==> src/rtl/ram_frame_reader.sv <==
// ram_frame_reader: sweeps every RAM address on a start pulse and streams the words out valid/ready.
// Latency: first m_valid RD_LATENCY+1 cycles after start is accepted, then one word per cycle.
// Backpressure: m_ready low holds the output word; credit gating stalls issue so no word is lost.
//
// Ports:
//   clk, rst_n           single clock, asynchronous active-low reset
//   start / busy / done  frame control: start pulse in, busy while reading, done one cycle after m_last transfer
//   rd_address, rd_data  registered read address to the RAM, read data back after RD_LATENCY cycles
//   m_data, m_valid, m_ready, m_last  output stream, m_last flags word N-1
//
// Build option: BIT_REVERSE_EN -- issue addresses in bit-reversed counter order.
module ram_frame_reader #(
  parameter int word_width    = 4,
  parameter int address_width = 3,
  parameter int RD_LATENCY    = 1
) (
  input  logic                     clk,
  input  logic                     rst_n,
  input  logic                     start,
  output logic                     busy,
  output logic [address_width-1:0] rd_address,
  input  logic [word_width-1:0]    rd_data,
  output logic [word_width-1:0]    m_data,
  output logic                     m_valid,
  input  logic                     m_ready,
  output logic                     m_last,
  output logic                     done
);

  localparam int N     = 2 ** address_width;
  localparam int DEPTH = RD_LATENCY + 2;
  localparam int PW    = (DEPTH > 1) ? $clog2(DEPTH) : 1;
  localparam int CW    = $clog2(2 * DEPTH + 1);
  localparam logic [CW-1:0]            DEPTH_C  = CW'(DEPTH);
  localparam logic [address_width:0]   LAST_IDX = (address_width + 1)'(N - 1);
  localparam logic [PW-1:0]            PTR_MAX  = PW'(DEPTH - 1);

  typedef enum logic [1:0] {IDLE, READ, DRAIN} state_t;

  state_t                   state;
  logic [address_width:0]   issue_cnt;
  logic [RD_LATENCY-1:0]    tags;       // one bit per outstanding RAM read
  logic [address_width-1:0] push_idx;   // index of the next word entering the FIFO
  logic [word_width-1:0]    fifo_dat [DEPTH];
  logic                     fifo_lst [DEPTH];
  logic [PW-1:0]            wr_ptr;
  logic [PW-1:0]            rd_ptr;
  logic [CW-1:0]            fifo_count;
  logic [CW-1:0]            in_flight;
  logic                     credit;
  logic                     issue;
  logic                     push;
  logic                     pop;
  logic [address_width-1:0] issue_addr;

  function automatic logic [PW-1:0] next_ptr(input logic [PW-1:0] p);
    return (p == PTR_MAX) ? '0 : p + 1'b1;
  endfunction

  always_comb begin
    in_flight = '0;
    for (int i = 0; i < RD_LATENCY; i++) begin
      in_flight = in_flight + CW'(tags[i]);
    end
  end

  // Every issued read is guaranteed a FIFO slot when its data returns.
  assign credit = (fifo_count + in_flight) < DEPTH_C;
  // Address 0 goes out on the accept edge itself, so the first word is not delayed a cycle.
  assign issue  = ((state == IDLE) && start) || ((state == READ) && credit);
  assign push   = tags[RD_LATENCY-1];

  assign m_valid = (fifo_count != '0);
  assign pop     = m_valid && m_ready;
  assign m_data  = fifo_dat[rd_ptr];
  assign m_last  = m_valid && fifo_lst[rd_ptr];

  always_comb begin
    issue_addr = '0;
`ifdef BIT_REVERSE_EN
    for (int i = 0; i < address_width; i++) begin
      issue_addr[i] = issue_cnt[address_width-1-i];
    end
`else
    issue_addr = issue_cnt[address_width-1:0];
`endif
  end

  // Frame control FSM and read issue pipeline.
  always_ff @(posedge clk or negedge rst_n) begin
    if (!rst_n) begin
      state      <= IDLE;
      busy       <= 1'b0;
      done       <= 1'b0;
      rd_address <= '0;
      issue_cnt  <= '0;
      push_idx   <= '0;
      tags       <= '0;
    end else begin
      done <= 1'b0;
      tags[0] <= issue;
      for (int i = 1; i < RD_LATENCY; i++) begin
        tags[i] <= tags[i-1];
      end
      if (push) begin
        push_idx <= push_idx + 1'b1;
      end
      case (state)
        IDLE: begin
          if (start) begin
            state      <= READ;
            busy       <= 1'b1;
            rd_address <= '0;
            issue_cnt  <= (address_width + 1)'(1);
            push_idx   <= '0;
          end
        end
        READ: begin
          if (credit) begin
            rd_address <= issue_addr;
            issue_cnt  <= issue_cnt + 1'b1;
            if (issue_cnt == LAST_IDX) begin
              state <= DRAIN;
            end
          end
        end
        DRAIN: begin
          if (pop && m_last) begin
            state      <= IDLE;
            busy       <= 1'b0;
            done       <= 1'b1;
            rd_address <= '0;
          end
        end
        default: state <= IDLE;
      endcase
    end
  end

  // Skid FIFO absorbing returned read data; the last flag travels with the word.
  always_ff @(posedge clk or negedge rst_n) begin
    if (!rst_n) begin
      wr_ptr     <= '0;
      rd_ptr     <= '0;
      fifo_count <= '0;
      for (int i = 0; i < DEPTH; i++) begin
        fifo_dat[i] <= '0;
        fifo_lst[i] <= 1'b0;
      end
    end else begin
      if (push) begin
        fifo_dat[wr_ptr] <= rd_data;
        fifo_lst[wr_ptr] <= &push_idx;
        wr_ptr           <= next_ptr(wr_ptr);
      end
      if (pop) begin
        rd_ptr <= next_ptr(rd_ptr);
      end
      fifo_count <= fifo_count + CW'(push) - CW'(pop);
    end
  end

endmodule
==> config.mk <==
export PLATFORM = ihp-sg13g2
export DESIGN_NAME = ram_frame_reader
export DESIGN_NICKNAME = d
export VERILOG_FILES = /design/src/rtl/ram_frame_reader.sv
export SDC_FILE = /design/constraint.sdc
export NUM_CORES = 1
export LEC_CHECK = 0
export BUFFER_PORTS_ARGS = -buffer_cell sg13g2_buf_2
export CAP_MARGIN = 20
export CORE_MARGIN = 20
export CORE_UTILIZATION = 50
export CTS_CLUSTER_DIAMETER = 50
export DETAILED_ROUTE_END_ITERATION = 10
export PLACE_DENSITY = 0.75
export SLEW_MARGIN = 10
export SYNTH_ARGS = -nofsm -noshare
export SYNTH_HDL_FRONTEND = slang
export SYNTH_SLANG_ARGS = --single-unit
==> constraint.sdc <==
create_clock -name clk -period 3 [get_ports clk]
set_input_delay 0.6 -clock clk [delete_from_list [all_inputs] [get_ports clk]]
set_output_delay 0.6 -clock clk [all_outputs]
set_load 0.05 [all_outputs]
# Yosys cells after proc, flatten, opt, wreduce, memory -nomap -nowiden
# Cells that the tools add are included.
dict set report totals {
  word_cells 88
  inputBits 8
  reg_bits 37
  out_inout_bits 11
}
dict set report classes {
  eq_ne 9
  n_reduce_logical 17
  n_bitwise 2
  addsub 6
  order_cmp 4
  n_mux 34
}
# op count
set op_table {}
lappend op_table {{two-way mux 4 bit} 5}
lappend op_table {{two-way mux 3 bit} 6}
lappend op_table {{bitwise mux 12 bit} 1}
lappend op_table {{two-way mux 2 bit} 6}
lappend op_table {{case mux 3 bit (3 select lines)} 1}
lappend op_table {{AND reduction 3 bit} 3}
lappend op_table {{binary-select mux 4 bit (select 2 bit)} 1}
lappend op_table {{demux 4 bit (select 2 bit)} 1}
lappend op_table {{case mux 4 bit (2 select lines)} 1}
lappend op_table {{AND reduction 4 bit} 2}
lappend op_table {{two-way mux 1 bit} 7}
lappend op_table {{equality test 2 bit, second input constant} 3}
lappend op_table {{>= comparator 3 bit, second input constant} 2}
lappend op_table {{logical AND 1 bit} 6}
lappend op_table {{inequality test 2 bit, second input constant} 3}
lappend op_table {{inverter 2 -> 3 bit} 2}
lappend op_table {{case mux 2 bit (3 select lines)} 1}
lappend op_table {{nonzero test 3 bit} 2}
lappend op_table {{adder 2 x 1 -> 2 bit, second input constant} 2}
lappend op_table {{adder 4 x 1 -> 4 bit, second input constant} 1}
lappend op_table {{equality test 4 x 3 -> 1 bit, second input constant} 1}
lappend op_table {{nonzero test 2 bit} 2}
lappend op_table {{adder 3 x 1 -> 3 bit} 1}
lappend op_table {{adder 3 x 1 -> 3 bit, second input constant} 1}
lappend op_table {{11 further kinds} 11}

# Depth between registers and ports, before layout
dict set report depth {
  ltp_word 8
  ltp_mapped 6
  depth_no_buf 5
}

# Worst setup path before layout
# No wires, ideal clock.
dict set report synth_timing {
  path_type {register to output}
  from {register fifo_count[0]}
  to {output port m_last}
  path_buffers 0
  arrival_ns 0.931
  stages_incl_launch_ff 3
  slack_ns 1.469
  required_ns 2.400
  path_cell_list {dfrbpq_1 > or3_1 > nor2b_1}
}
dict set report synth_via {
  elab_chain_cells 2
}
# item line_no
set synth_rtl {}
lappend synth_rtl {{start, declared} 48} ;# logic [CW-1:0] fifo_count;
lappend synth_rtl {{start signal, assigned} 159} ;# fifo_count <= fifo_count + CW'(push) - CW'(pop);
lappend synth_rtl {{nonzero test 3 bit} 73} ;# assign m_valid = (fifo_count != '0);
lappend synth_rtl {{via m_valid} 24} ;# output logic m_valid,
lappend synth_rtl {{logical AND 1 bit} 76} ;# assign m_last = m_valid && fifo_lst[rd_ptr];
lappend synth_rtl {{end, declared} 26} ;# output logic m_last,
# The timed path passes the listed nets, and every way through them passes these cells.

# Final worst setup path
dict set report layout_timing {
  from {register rd_ptr[0]}
  to {output port m_last}
}
dict set report layout_via {
  elab_chain_cells 5
}
# item line_no
set layout_rtl {}
lappend layout_rtl {{start, declared} 47} ;# logic [PW-1:0] rd_ptr;
lappend layout_rtl {{start signal, assigned} 157} ;# rd_ptr <= next_ptr(rd_ptr);
lappend layout_rtl {{inverter 2 -> 3 bit (not written as such)} 76}
lappend layout_rtl {{binary-select mux 1 bit (select 2 bit)} 76}
lappend layout_rtl {{two-way mux 1 bit (not written as such) (2 in series)} 76}
lappend layout_rtl {{logical AND 1 bit} 76}
# Every way passes these cells. The select of a mux whose other input is x is not followed.

==> reports/results.tsv <==
metric	value	unit
Crit Path Max Fanout	7	
IO Pins	19	
initial antenna violation count	0	
gr ovfl total	0	
worst slew margin relative to its limit	0.861	
clk_skew	0.00301	ns
global placer's final weighted congestion	0.489	
final setup vio count	0	
worst ir drop on vdd	5830	µV
initial core utilization	0.529	
post-synthesis compound-gate area fraction	0.0944	
pins over their fanout limit	0	
xor-xnor portion of the synthesized cell area	0.0275	
worst-skew pair later-pin latency	0.22	ns
register area share after synthesis	0.572	
crit path capture type	output pin	
post-synthesis mux area share	0.109	
kind of critical path	register to output pin	
nets	205	
first-pass GRT wire length	7.99	mm
Top Family by Delay on Critical Path	buffers and inverters	
number of core rows	20	
fin crit share	0.582	
Area Growth Syn to Fin	10.4	%
YS warnings	1	
Setup TNS	0	ns
Worst R2R Setup Slack	1.63	ns
Tapcell Cnt	0	
Req. time, crit path	2.40	ns
P per Cell Area	576	mW/mm²
RSZ-0062 raised after global routing	no	
synthesized cell area	0.00317	mm²
post-cts sizing count	0	
die height	120	µm
CTS Sinks	37	
Avg Cell Area, Syn	19.4	µm²
syn_nets	171	
number of detailed-route iterations in the first pass	4	
CTS tree	done	
Leakage Power	171	nW
DP Wirelength	3.78	mm
ant diodes	0	
commonest non-fill, non-tap cell in the layout	dfrbpq_1	
final WL	4.94	mm
flops & latches, synth	37	
CP arrival	1.14	ns
Max-cap violations	0	
core area	0.00599	mm²
Crit path buffers/inverters	2	
sequential cell area	0.00181	mm²
GR Util Metal2	0.136	
GRT Max-Usage Layer	Metal2	
# port buffers	18	
final core occ	0.585	
Final ANT Viol Nets	0	
Metal3 Track Usage GR	0.0805	
share of cells above drive strength 1	0.157	
clock slew at reported path FFs	0.04	ns
vias per std cell	6.22	
CTS root buf	buf_4	
die area	0.0143	mm²
worst slack, placed	1.48	ns
DR WL/cell	25.0	µm
Fmax achieved	573	MHz
slowest stage cell on the critical path	dfrbpq_1	
Final Hold Fails	0	
# DRC	0	
number of fill cells	336	
Metal4 global-route usage	0.00202	
total number of H-tree levels	3	
Worst Tran Pin Value	0.348	ns
post-CTS setup buffers	0	
status	finished, final reports clean	
pin count of the biggest net entering global routing	9	
number of CTS-inserted buffers	9	
Final WS setup	1.26	ns
crit-path cells	buf_1 -> nor2b_2 -> a22oi_1 -> nor2b_1 -> buf_2	
slowest stage delay, CP	0.23	ns
Simple-Gate Fraction of Synth Area	0.169	
Cells after Synth	163	
Multi-input gate area	0.00127	mm²
final slew viol count	0	
GRT Util Overall	0.0528	
Die Wd	120	µm
Post-CTS Hold Buffers	0	
CP startpoint kind	register	
Hold Path Class	register to register	
vias after detailed routing	1232	
most frequent cells in the layout	37 x dfrbpq_1, 19 x mux2_1, 18 x buf_2	
Netlist cell types	27	
drt initial violations	62	
hold_ws	0.293	ns
main combinational cell family by area after synthesis	simple AND/OR/NAND/NOR gates	
vias in the first global route	1299	
clk buf depth	2	
min Tclk post-route	1.74	ns
## routing by layer
metal	routed length [µm]	vias to the layer above	part of all wire
Metal1	-	659	-
Metal2	2630	547	0.53
Metal3	2150	26	0.44
Metal4	155	0	0.031
Metal5	0	-	0
## worst min-delay path, cell delays in order (launching register included)
cell      delay, ns
dfrbpq_1       0.18
nand2_1        0.04
o21ai_1        0.04
## cells in the mapped netlist
cell type,number,area [µm²]
a221oi_1,1,14.5
or2_1,1,9.07
buf_1,4,29.0
nor2_2,1,10.9
nor2b_1,9,81.6
a21oi_1,10,90.7
dfrbpq_1,37,1810
nor2_1,11,79.8
and2_1,4,36.3
buf_8,1,23.6
or3_1,2,25.4
xnor2_1,3,43.5
nor3_2,1,16.3
nand2b_1,6,54.4
nor2b_2,1,12.7
nand2_2,1,10.9
mux2_1,19,345
nand3b_1,3,38.1
and4_1,1,14.5
a22oi_1,2,21.7
nand3_1,4,36.3
o21ai_1,12,109
xor2_1,3,43.5
nand2_1,10,72.6
inv_1,7,38.1
nor3_1,4,36.3
a21o_1,5,63.5
## report_power, final
group | total (mW) | switching, mW | internal, mW
logic | 0.712 | 0.384 | 0.328
registers | 1.08 | 0.107 | 0.976
clock network | 0.221 | 0.108 | 0.113
total | 2.02 | 0.599 | 1.42
## final timing paths
kind | start | to | cells past startpoint
setup / recovery | rd_ptr[0] | m_last | 5
hold / removal | fifo_lst[1] | fifo_lst[1] | 2
setup reg to reg | push | rd_address[0] | 6
hold reg to reg | fifo_lst[1] | fifo_lst[1] | 2
max in group asynchronous | rst_n | fifo_dat[2] | 4
min in group asynchronous | rst_n | busy | 1
## logic make-up (layout without fill, tap and decap cells)
group	count (synthesis)	count (layout)
AO/OA/AOI/OAI	30	30
AND/OR/NAND/NOR	59	59
multiplexers	19	19
buffers and inverters	12	47
flip-flops	37	37
XOR/XNOR	6	6
## state kept, by name, indices dropped and copies added (netlist names)
name / cells
fifo_dat: 12
issue_cnt: 4
fifo_count: 3
fifo_lst: 3
push_idx: 3
rd_address: 3
rd_ptr: 2
state: 2
wr_ptr: 2
busy: 1
done: 1
push: 1
## final cells by class
class / instances / area share
Timing Repair Buffer: 28 / 0.0674
Clock buffer: 9 / 0.0373
Inverter: 7 / 0.0109
Clock inverter: 3 / 0.00467
Multi-Input combinational cell: 114 / 0.362
Sequential cell: 37 / 0.518
## through the flow
step	power [mW]	cell area, µm²	instances
3_5_place_dp	1.81	3350	186
3_3_place_gp	1.78	3350	186
4_1_cts	2.03	3500	198
5_1_grt	2.13	3500	198
2_1_floorplan	1.63	3170	163
6_report	2.02	3500	198
No activity file was read; power rests on OpenSTA's default activity.
